## src/rtl/cpu_defs.sv

```systemverilog
// Shared definitions for the pipeline control unit: stall bit positions,
// canonical stall vectors and the multi-cycle sequencer state encoding.
package cpu_defs;

    localparam int unsigned STALL_PC  = 0;
    localparam int unsigned STALL_IF  = 1;
    localparam int unsigned STALL_ID  = 2;
    localparam int unsigned STALL_EX  = 3;
    localparam int unsigned STALL_MEM = 4;
    localparam int unsigned STALL_WB  = 5;

    localparam logic [5:0] STALL_NONE = 6'b000000;
    localparam logic [5:0] STALL_IDR  = 6'b000111;
    localparam logic [5:0] STALL_EXR  = 6'b001111;

    localparam logic [1:0] ST_IDLE = 2'd0;
    localparam logic [1:0] ST_BUSY = 2'd1;
    localparam logic [1:0] ST_DONE = 2'd2;

endpackage

```

## src/rtl/mc_counter.sv

```systemverilog
// Down-counter for multi-cycle EX operations: load, decrement, zero detect,
// synchronous clear and asynchronous active-low reset.
module mc_counter #(
    parameter int unsigned CNT_W = 6
) (
    input  logic             clk,
    input  logic             rst,
    input  logic             clr,
    input  logic             load,
    input  logic [CNT_W-1:0] load_val,
    input  logic             dec,
    output logic             zero
);

    logic [CNT_W-1:0] count;

    always_ff @(posedge clk or negedge rst) begin
        if (!rst) begin
            count <= '0;
        end else if (clr) begin
            count <= '0;
        end else if (load) begin
            count <= load_val;
        end else if (dec && count != '0) begin
            count <= count - CNT_W'(1);
        end
    end

    assign zero = (count == '0);

endmodule

```

## src/rtl/pipe_ctrl.sv

```systemverilog
// Pipeline control: merges ID/EX stall requests into a per-stage stall vector,
// sequences multi-cycle EX ops, handles exception flush and counts stall cycles.
module pipe_ctrl
    import cpu_defs::*;
#(
    parameter int unsigned CNT_W  = 6,
    parameter int unsigned PC_W   = 32,
    parameter int unsigned PERF_W = 32
) (
    input  logic              clk,
    input  logic              rst,
    input  logic              id_stallreq,
    input  logic              ex_mc_start,
    input  logic [CNT_W-1:0]  ex_mc_cycles,
    input  logic              flush_req,
    input  logic [PC_W-1:0]   exc_pc,
    output logic [5:0]        stall,
    output logic              mc_busy,
    output logic              mc_done,
    output logic              mc_cancel,
    output logic              o_flush,
    output logic [PC_W-1:0]   o_new_pc,
    output logic [PERF_W-1:0] o_stall_cnt
);

    logic [1:0] state, state_next;
    logic       mc_start;
    logic       cnt_zero;

    // An op presented while a flush is pending or being applied belongs to a
    // squashed instruction and must not start.
    assign mc_start = (state == ST_IDLE) && ex_mc_start && (ex_mc_cycles != '0)
                      && !flush_req && !o_flush;

    mc_counter #(
        .CNT_W(CNT_W)
    ) u_mc_counter (
        .clk     (clk),
        .rst     (rst),
        .clr     (flush_req),
        .load    (mc_start),
        .load_val(ex_mc_cycles - CNT_W'(1)),
        .dec     (state == ST_BUSY),
        .zero    (cnt_zero)
    );

    always_comb begin
        state_next = state;
        if (flush_req) begin
            state_next = ST_IDLE;
        end else begin
            case (state)
                ST_IDLE: if (mc_start) state_next = ST_BUSY;
                ST_BUSY: if (cnt_zero) state_next = ST_DONE;
                ST_DONE: state_next = ST_IDLE;
                default: state_next = ST_IDLE;
            endcase
        end
    end

    always_ff @(posedge clk or negedge rst) begin
        if (!rst) begin
            state <= ST_IDLE;
        end else begin
            state <= state_next;
        end
    end

    always_comb begin
        stall = STALL_NONE;
        if (!rst || flush_req || o_flush) begin
            stall = STALL_NONE;
        end else if (mc_start || state == ST_BUSY) begin
            stall = STALL_EXR;
        end else if (id_stallreq) begin
            stall = STALL_IDR;
        end
    end

    assign mc_busy = (state == ST_BUSY);
    assign mc_done = (state == ST_DONE);

    always_ff @(posedge clk or negedge rst) begin
        if (!rst) begin
            o_flush   <= 1'b0;
            o_new_pc  <= '0;
            mc_cancel <= 1'b0;
        end else begin
            o_flush   <= flush_req;
            o_new_pc  <= flush_req ? exc_pc : '0;
            mc_cancel <= flush_req && (state != ST_IDLE);
        end
    end

    always_ff @(posedge clk or negedge rst) begin
        if (!rst) begin
            o_stall_cnt <= '0;
        end else if (stall[STALL_PC] && o_stall_cnt != '1) begin
            o_stall_cnt <= o_stall_cnt + PERF_W'(1);
        end
    end

endmodule

```

## config.mk

```make
export PLATFORM = ihp-sg13g2
export DESIGN_NAME = pipe_ctrl
export DESIGN_NICKNAME = d
export VERILOG_FILES = /design/src/rtl/cpu_defs.sv /design/src/rtl/mc_counter.sv /design/src/rtl/pipe_ctrl.sv
export SDC_FILE = /design/constraint.sdc
export NUM_CORES = 1
export LEC_CHECK = 0
export BUFFER_PORTS_ARGS = -buffer_cell sg13g2_buf_2
export CAP_MARGIN = 5
export CELL_PAD_IN_SITES_DETAIL_PLACEMENT = 1
export CELL_PAD_IN_SITES_GLOBAL_PLACEMENT = 1
export CORE_MARGIN = 30
export CORE_UTILIZATION = 41
export CTS_BUF_LIST = sg13g2_buf_16
export DETAILED_ROUTE_END_ITERATION = 10
export PLACE_DENSITY = 0.92
export SYNTH_ARGS = -nofsm -noshare
export SYNTH_HDL_FRONTEND = slang
export SYNTH_HIERARCHICAL = 1
export SYNTH_SLANG_ARGS = --single-unit
```

## constraint.sdc

```tcl
create_clock -name clk -period 1.7 [get_ports clk]
set_input_delay 0.34 -clock clk [delete_from_list [all_inputs] [get_ports clk]]
set_output_delay 0.34 -clock clk [all_outputs]
set_load 0.02 [all_outputs]
```

# Word level (Yosys, flattened, before mapping)

Index checks and enable logic that the tools add are counted.

$add $sub $neg: 3
Equality and inequality tests: 5
Muxes and demuxes: 11
Reductions and logical operators: 20

Operator list:

| cell                    | number |
|---|---|
| $add A32 B1 Y32 const B | 1 |
| $mux W32                | 1 |
| $ne A32 B32 Y1 const B  | 1 |
| $mux W6                 | 3 |
| $reduce_bool A6 Y1      | 2 |
| $sub A6 B1 Y6 const B   | 2 |
| $mux W4                 | 2 |
| $logic_and A1 B1 Y1     | 7 |
| $logic_not A6 Y1        | 1 |
| $mux W2                 | 3 |
| $ne A3 B3 Y1 const B    | 2 |
| $pmux W2 S2             | 1 |
| $logic_not A1 Y1        | 3 |
| $logic_or A1 B1 Y1      | 3 |
| $mux W3                 | 1 |
| $reduce_bool A3 Y1      | 1 |
| $eq A2 B1 Y1 const B    | 1 |
| $eq A2 B2 Y1 const B    | 1 |
| $logic_not A2 Y1        | 1 |
| $reduce_and A2 Y1       | 1 |
| $reduce_bool A2 Y1      | 1 |

Flip-flop bits (word level): 74
Bits of input ports: 43
Output and inout port bits: 74
Logic and storage cells: 45

# Depth between registers and ports, before layout

Gate-level depths: netlist of the first run.

Depth in word-level cells: 9
Depth in mapped cells: 9

# Hierarchy

The synthesis of the first run kept the hierarchy.

Modules (own cells, without submodules):

| module     | instances | cells an instance | area each (sq um) | sequential area each (sq um) |
|---|---|---|---|---|
| pipe_ctrl  | 1         | 264               | 5336.1            | 3331.2 |
| mc_counter | 1         | 51                | 723.9             | 293.9 |

# Worst setup path before layout of the first run

Ideal clock, no wire load.

Path kind: input to register
Start point: input port ex_mc_cycles[1]
End point: register u_mc_counter.count[1]
Setup time: 0.126 ns
Arrival: 1.373 ns
Required time: 1.574 ns
Slack: 0.201 ns
Stages: 8
Path buffers: 0
Cell sequence: nor4_2 nand2b_1 o21ai_1 inv_1 nor4_1 a22oi_1 mux2_1 nand3b_1

Cells in the longest elaborated chain, start to end: 6

RTL lines:

| item                                | line             | source |
|---|---|---|
| start, declared                     | pipe_ctrl.sv:14  | `input logic [CNT_W-1:0] ex_mc_cycles,` |
| $reduce_bool A6 Y1 *                | pipe_ctrl.sv:32  | `assign mc_start = (state == ST_IDLE) && ex_mc_start && (ex_mc_cycles != '0)` |
| $logic_and A1 B1 Y1 *               | pipe_ctrl.sv:32  |  |
| $logic_and A1 B1 Y1 * (2 in series) | pipe_ctrl.sv:33  | `&& !flush_req && !o_flush;` |
| named net mc_start                  | pipe_ctrl.sv:27  | `logic mc_start;` |
| $mux W6                             | mc_counter.sv:22 | `end else if (load) begin` |
| $mux W6                             | mc_counter.sv:20 | `end else if (clr) begin` |
| end signal, assigned                | mc_counter.sv:23 | `count <= load_val;` |
| end signal, assigned                | mc_counter.sv:25 | `count <= count - CNT_W'(1);` |
| end, declared                       | mc_counter.sv:15 | `logic [CNT_W-1:0] count;` |

Mark *: on every way through the listed nets, which the timed path passes. The rest lies on a longest branch.
A chain may end at the register's enable or synchronous reset.

# Worst setup path after layout of the first run

Start point: input port ex_mc_cycles[1]
End point: output port stall[3]

Cells in the longest elaborated chain, start to end: 7

RTL lines:

| item                              | line            | source |
|---|---|---|
| $reduce_bool A6 Y1                | pipe_ctrl.sv:32 |  |
| $logic_and A1 B1 Y1               | pipe_ctrl.sv:32 |  |
| $logic_and A1 B1 Y1 (2 in series) | pipe_ctrl.sv:33 |  |
| $logic_or A1 B1 Y1                | pipe_ctrl.sv:73 | `end else if (mc_start \|\| state == ST_BUSY) begin` |
| $mux W4                           | pipe_ctrl.sv:73 |  |
| $mux W4                           | pipe_ctrl.sv:71 | `if (!rst \|\| flush_req \|\| o_flush) begin` |
| end, declared                     | pipe_ctrl.sv:17 | `output logic [5:0] stall,` |

Every way passes these cells.

==> impl_metrics.yaml, run 1 <==
routing:
  routed_wl_mm: 15.5
  ant_nets: 0
  wire_per_inst_um: 32.8
  drt_iter0_markers: 143
  viasPerCell: 5.93
  via_count: 2797
  drc: 0
  drtPass1Iterations: 4
power_and_ir_drop:
  p_sw_uw: 960
  power_frac_seq_pct: 50.9
  p_per_area_nw_per_um2: 640
  power.leakage_uw: 0.423
  combPwrFrac_pct: 9.4
  p_sw_share_pct: 18.7
  ir_worst_vdd_v: 0.00806
  p_clk_share_pct: 39.7
  internal_power_uw: 4180
worst_setup_path:
  critPathCaptureType: "primary output"
  rrSetupSlack_ns: 0.19
  start_kind: "primary input"
  crit_fanout: 4
  critPathMaxStageDelay_ns: 0.23
  criticalPathCategory: "primary input to primary output"
  worst_ep_required_time_ns: 1.36
  crit_top_cell: "buf_2"
  cp_cell_sequence: "buf_2 > nor4_2 > nand2b_1 > o21ai_1 > buf_1 > a21oi_1 > buf_2"
  arrival_ns: 1.27
  crit_slowest_cell: "nor4_2"
clock_tree:
  htreeDepth: 4
  clock_sinks: 74
  clkTransAtPathRegs_ns: 0.02
  cts_tree: "done"
  clockRootBuffer: "buf_16"
  clock_latency_ns: 0.21
  clockBufferDepth: 2
  cts_buffers: 17
floorplanning:
  taps: 0
  fp.dieH_um: 182
  row_count: 32
  start_util_pct: 41.4
  die_w_um: 182
  core_area_um2: 14600
  fp.dieArea_um2: 33000
  ios: 117
grt:
  gr-usage-metal2_pct: 16.7
  grt_max_degree: 17
  busiest_layer: "Metal2"
  grt_usage_pct: 6.29
  grt_pass1_wl_mm: 22.8
  grt_antenna_before_repair: 0
  grt_pass1_vias: 2912
  grtUsagemetal3_pct: 9.09
  grt.overflow.total: 0
  grt_util_metal4_pct: 0.239
placement:
  place_ws_ns: -0.0821
  dp.cells: 444
  dp_hpwl_mm: 12.5
  place_congestion: 0.572
  portBuffers: 114
synth:
  syn_inst: 315
  ys_seq_area_share_pct: 59.8
  synth_warnings: 4
  synth_seq_cells: 74
  syn_area_per_cell_um2: 19.2
  synth_area_um2: 6060
  synth_cell_types: 32
timing:
  period_minus_slack_ns: 1.61
  clock.fmax_mhz: 621
  clock_skew_ns: 0.00268
  drv_fanout: 1
  setup_slack_ns: 0.0903
  slew_violations: 0
  post-route-period-util_pct: 94.7
  hold_ws_ns: 0.284
  setup_viol: 0
  worst_slew_pin_slew_ns: 0.365
  finalHoldViolCount: 0
  max_slew_margin_pct: 85.5
layout:
  final_cells: 472
  antennaDiodeCount: 0
  nets: 511
  fillers: 942
  areaGrowthSynthToFinish_pct: 32.4
  drive_gt1_share_pct: 30.3
run_status:
  outcome: "finished, violations left"
  violations: "fanout limit"
job:
  max_cap_violations: 0
worst_hold_path:
  hold_path.class: "primary input to flip-flop"
-- path summary, 6_finish.rpt --
path | startpoint | to | cells after the start
min | exc_pc[18] | o_new_pc[18]$_DFF_PN0_ | 2
max reg2reg | o_stall_cnt[19]$_DFFE_PN0P_ | o_stall_cnt[15]$_DFFE_PN0P_ | 6
min in group asynchronous | rst | o_new_pc[11]$_DFF_PN0_ | 2
max in group asynchronous | rst | o_new_pc[14]$_DFF_PN0_ | 4
max | ex_mc_cycles[1] | stall[3] | 7
min reg2reg | o_stall_cnt[7]$_DFFE_PN0P_ | o_stall_cnt[7]$_DFFE_PN0P_ | 1
-- power by group through the flow --
stage / Sequential (uW) / Combinational [uW] / Clock (uW)
after floorplan: 2670 / 196 / 0
after global placement: 2620 / 452 / 0
after detailed placement: 2630 / 480 / 0
after CTS: 2610 / 483 / 2080
after global routing: 2630 / 527 / 2140
final: 2610 / 484 / 2040
-- layout by cell type (no fill, tap or decap), drive strengths merged --
master	count
nor2b	3
and3	3
nor3	21
or4	2
and2	37
nand3	15
o21ai	5
and4	5
or2	3
tielo	2
dfrbpq	74
buf	164
a221oi	2
a21oi	9
nor2	10
nand2	13
nand4	8
xor2	15
nand2b	4
or3	1
nor4	17
nand3b	3
inv	35
xnor2	16
mux2	2
a22oi	3
-- logic make-up after synthesis --
kind of cell / share of synthesized area [%]
AND/OR/NAND/NOR: 24.2
multiplexers: 0.599
other: 0.120
flip-flops: 59.8
buffers and inverters: 4.70
AO/OA/AOI/OAI: 3.11
XOR/XNOR: 7.43
-- cell usage after synthesis (all sizes together) --
| master | number | share of area (%) |
|---|---|---|
| dfrbpq | 74 | 60 |
| and2 | 37 | 5.5 |
| inv | 29 | 2.6 |
| nor3 | 21 | 3.4 |
| nor4 | 17 | 4.1 |
| xnor2 | 16 | 3.8 |
| nand3 | 15 | 2.2 |
| xor2 | 15 | 3.6 |
| buf | 14 | 2.1 |
| nand2 | 13 | 1.6 |
| nor2 | 10 | 1.2 |
| a21oi | 9 | 1.3 |
| nand4 | 8 | 1.4 |
| and4 | 5 | 1.2 |
| o21ai | 5 | 0.75 |
| nand2b | 4 | 0.60 |
| a22oi | 3 | 0.54 |
| and3 | 3 | 0.63 |
| nand3b | 3 | 0.63 |
| nor2b | 3 | 0.45 |
| or2 | 3 | 0.48 |
| a221oi | 2 | 0.48 |
| mux2 | 2 | 0.60 |
| or4 | 2 | 0.48 |
| or3 | 1 | 0.21 |
| tielo | 1 | 0.12 |
-- worst max-delay path, delay by kind of cell --
kind / cells / cell delay, ns
AND/OR/NAND/NOR: 2 / 0.39
AO/OA/AOI/OAI: 2 / 0.22
buffers and inverters: 3 / 0.31
-- sequential cells by signal (all words and copies together), names as in the netlist --
signal              flops
mc_cancel               1
o_flush                 1
o_new_pc               32
o_stall_cnt            32
state                   2
u_mc_counter/count      6
-- metal layers --
metal   wire length [um]  share of wire (%)
Metal3              6150                 40
Metal2              8820                 57
Metal5                 0                  0
Metal4               493                3.2
-- layout make-up --
class | instances | area, um^2 | area share (%)
multi-input cells | 197 | 2140 | 26.7
clock inverters | 6 | 32.7 | 0.407
repair buffers | 147 | 1280 | 15.9
flip-flops and latches | 74 | 3630 | 45.2
tie cells | 2 | 14.5 | 0.181
inverters | 29 | 158 | 1.97
clock buffers | 17 | 771 | 9.61
-- through the flow --
stage	power, uW	utilization [%]	cell area [um^2]	TNS [ns]
2_1_floorplan	2860	-	6070	0
3_3_place_gp	3070	49.1	7180	0
3_5_place_dp	3110	49.1	7180	-0.187
4_1_cts	5170	54.6	7980	0
5_1_grt	5290	54.8	8020	-0.000581
6_report	5140	54.8	8020	0
-- timing repair --
action	4_1_cts	5_1_grt
setup buffers	0	5
gates resized for setup	0	0
setup endpoints to repair	0	6
hold buffers	0	0
Power figures use the tool's default switching activity.
==> run 2, diff against run 1 <==
Settings changed: BUFFER_PORTS_ARGS -buffer_cell sg13g2_buf_2 to default, CORE_UTILIZATION 41 to 48, DONT_BUFFER_PORTS from default to 1, PLACE_DENSITY 0.92 to 0.9.
==> run 2 against run 1 <==
Effect of this change: largest power group unchanged; register-to-register slack got worse by 0.05 ns; first-iteration DRC count is 24% higher; the flow still finishes with violations (fanout limit); flip-flop and latch count unchanged; die area decreased by 9.9%; hold slack worse by 0.11 ns; combinational power shrank 51%.
==> impl_metrics.yaml, run 2 (synthesized netlist as in run 1, its figures left out) <==
routing:
  viasPerCell: 6.66
  via_count: 2298
  drc: 0
  wire_per_inst_um: 38.4
  drt_iter0_markers: 178
  ant_nets: 0
  routed_wl_mm: 13.2
  routed-wl-metal3_mm: 5.97
  wl_metal2_mm: 7.06
  route.metal4.wl_um: 196
  drtPass1Iterations: 4
timing:
  max_slew_margin_pct: 85.3
  setup_tns_ns: 0
  slew_violations: 0
  finalHoldViolCount: 0
  period_minus_slack_ns: 1.56
  rsz0062_at_grt: "false"
  drv_fanout: 1
  clock.fmax_mhz: 640
  setup_viol: 0
  clock_skew_ns: 0.0104
  post-route-period-util_pct: 91.9
  worst_slew_pin_slew_ns: 0.369
clock_tree:
  cts_resized: 0
  htreeDepth: 4
  clkTransAtPathRegs_ns: 0.02
  cts_setup_buffers: 0
  clock_sinks: 74
  cts_tree: "done"
  holdBufCountCts: 0
  clockRootBuffer: "buf_16"
  clock_latency_ns: 0.22
  cts_buffers: 17
  clockBufferDepth: 2
grt:
  grt_pass1_wl_mm: 19.4
  grt.overflow.total: 0
  grt_antenna_before_repair: 0
  grt_max_degree: 76
  grt_pass1_vias: 2496
  grt_usage_pct: 6.17
layout:
  largestRegisters: "o_new_pc: 32 flops, o_stall_cnt: 32 flops, u_mc_counter/count: 6 flops"
  final_common_cell: "dfrbpq_1"
  nets: 384
  antennaDiodeCount: 0
  final_cell_area_um2: 6910
  areaGrowthSynthToFinish_pct: 14.0
  drive_gt1_share_pct: 8.12
  final_cell_mix: "dfrbpq_1, and2_1, inv_1"
power_and_ir_drop:
  power.leakage_uw: 0.353
  p_per_area_nw_per_um2: 719
  ir_worst_vdd_v: 0.00722
job:
  max_cap_violations: 0
worst_setup_path:
  arrival_ns: 1.63
  criticalPathCategory: "flip-flop to flip-flop"
  worst_ep_required_time_ns: 1.77
  crit_slowest_cell: "dfrbpq_1"
  start_kind: "flip-flop"
  cp_cell_sequence: "nand4_1 > nor3_2 > nand4_1 > buf_1 > nor4_2 > xor2_1"
  critPathCaptureType: "flip-flop"
  crit_fanout: 7
  critPathMaxStageDelay_ns: 0.27
  crit_top_cell: "nand4_1"
floorplanning:
  fp.dieH_um: 172
  fp.dieArea_um2: 29700
  row_count: 29
  die_w_um: 172
  core_area_um2: 12300
  start_util_pct: 49.4
  ios: 117
  taps: 0
placement:
  dp_hpwl_mm: 10.4
  portBuffers: 0
  placed_cell_area_um2: 6100
  place_congestion: 0.581
run_status:
  outcome: "finished, violations left"
  violations: "fanout limit"
worst_hold_path:
  hold_path.class: "primary input to flip-flop"
## run 2: changes by cell type in the layout (fill, tap and decap cells not counted), sizes merged
cell and delta:
buf -127
## run 2: final cells by class
cell class,count,area (um^2)
fillers,726,5350
flip-flops and latches,74,3630
multi-input cells,197,2140
clock buffers,17,771
repair buffers,20,161
inverters,29,158
clock inverters,6,32.7
tie cells,2,14.5
## run 2: layer usage
layer | global-route usage [%] | vias to the layer above | share of wire, %
Metal1 | - | 1175 | -
Metal2 | 15.3 | 1087 | 53
Metal3 | 9.91 | 36 | 45
Metal4 | 0.108 | 0 | 1.5
Metal5 | 0 | - | 0
## run 2: worst paths after layout
kind                                             from                           to  slack (ns)  depth (start not counted)
min in group asynchronous                         rst         state[0]$_DFFE_PN0P_        0.24                          0
hold / removal                              flush_req            o_flush$_DFF_PN0_        0.17                          0
hold reg to reg                  state[0]$_DFFE_PN0P_         state[0]$_DFFE_PN0P_        0.36                          2
setup reg to reg           o_stall_cnt[3]$_DFFE_PN0P_  o_stall_cnt[19]$_DFFE_PN0P_        0.14                          6
max in group asynchronous                         rst  o_stall_cnt[11]$_DFFE_PN0P_        1.42                          0
setup / recovery           o_stall_cnt[3]$_DFFE_PN0P_  o_stall_cnt[19]$_DFFE_PN0P_        0.14                          6
## run 2: where the power goes
part / switching, uW / total, uW / internal (uW)
combinational: 125 / 238 / 114
clock: 577 / 2030 / 1450
sequential: 175 / 2700 / 2520
total: 877 / 4960 / 4090
## run 2: stage by stage
stage / utilization, % / worst slack, ns / hold WS [ns] / total power (uW) / instances
after floorplan: - / 0.201 / 0.323 / 2860 / 316
after global placement: 49.8 / 0.187 / 0.349 / 2940 / 322
after detailed placement: 49.8 / 0.0873 / 0.355 / 2950 / 322
after CTS: 56.3 / 0.138 / 0.162 / 5000 / 345
after global routing: 56.3 / 0.0373 / 0.179 / 5100 / 345
final: 56.3 / 0.138 / 0.169 / 4960 / 345
## run 2: worst max-delay path: cells and delay by family (launching register included)
kind / cells / cell delay (ns)
and+or+nand+nor: 4 / 0.80
DFF: 1 / 0.27
buffers and inverters: 1 / 0.20
xor gates and xnor gates: 1 / 0.15
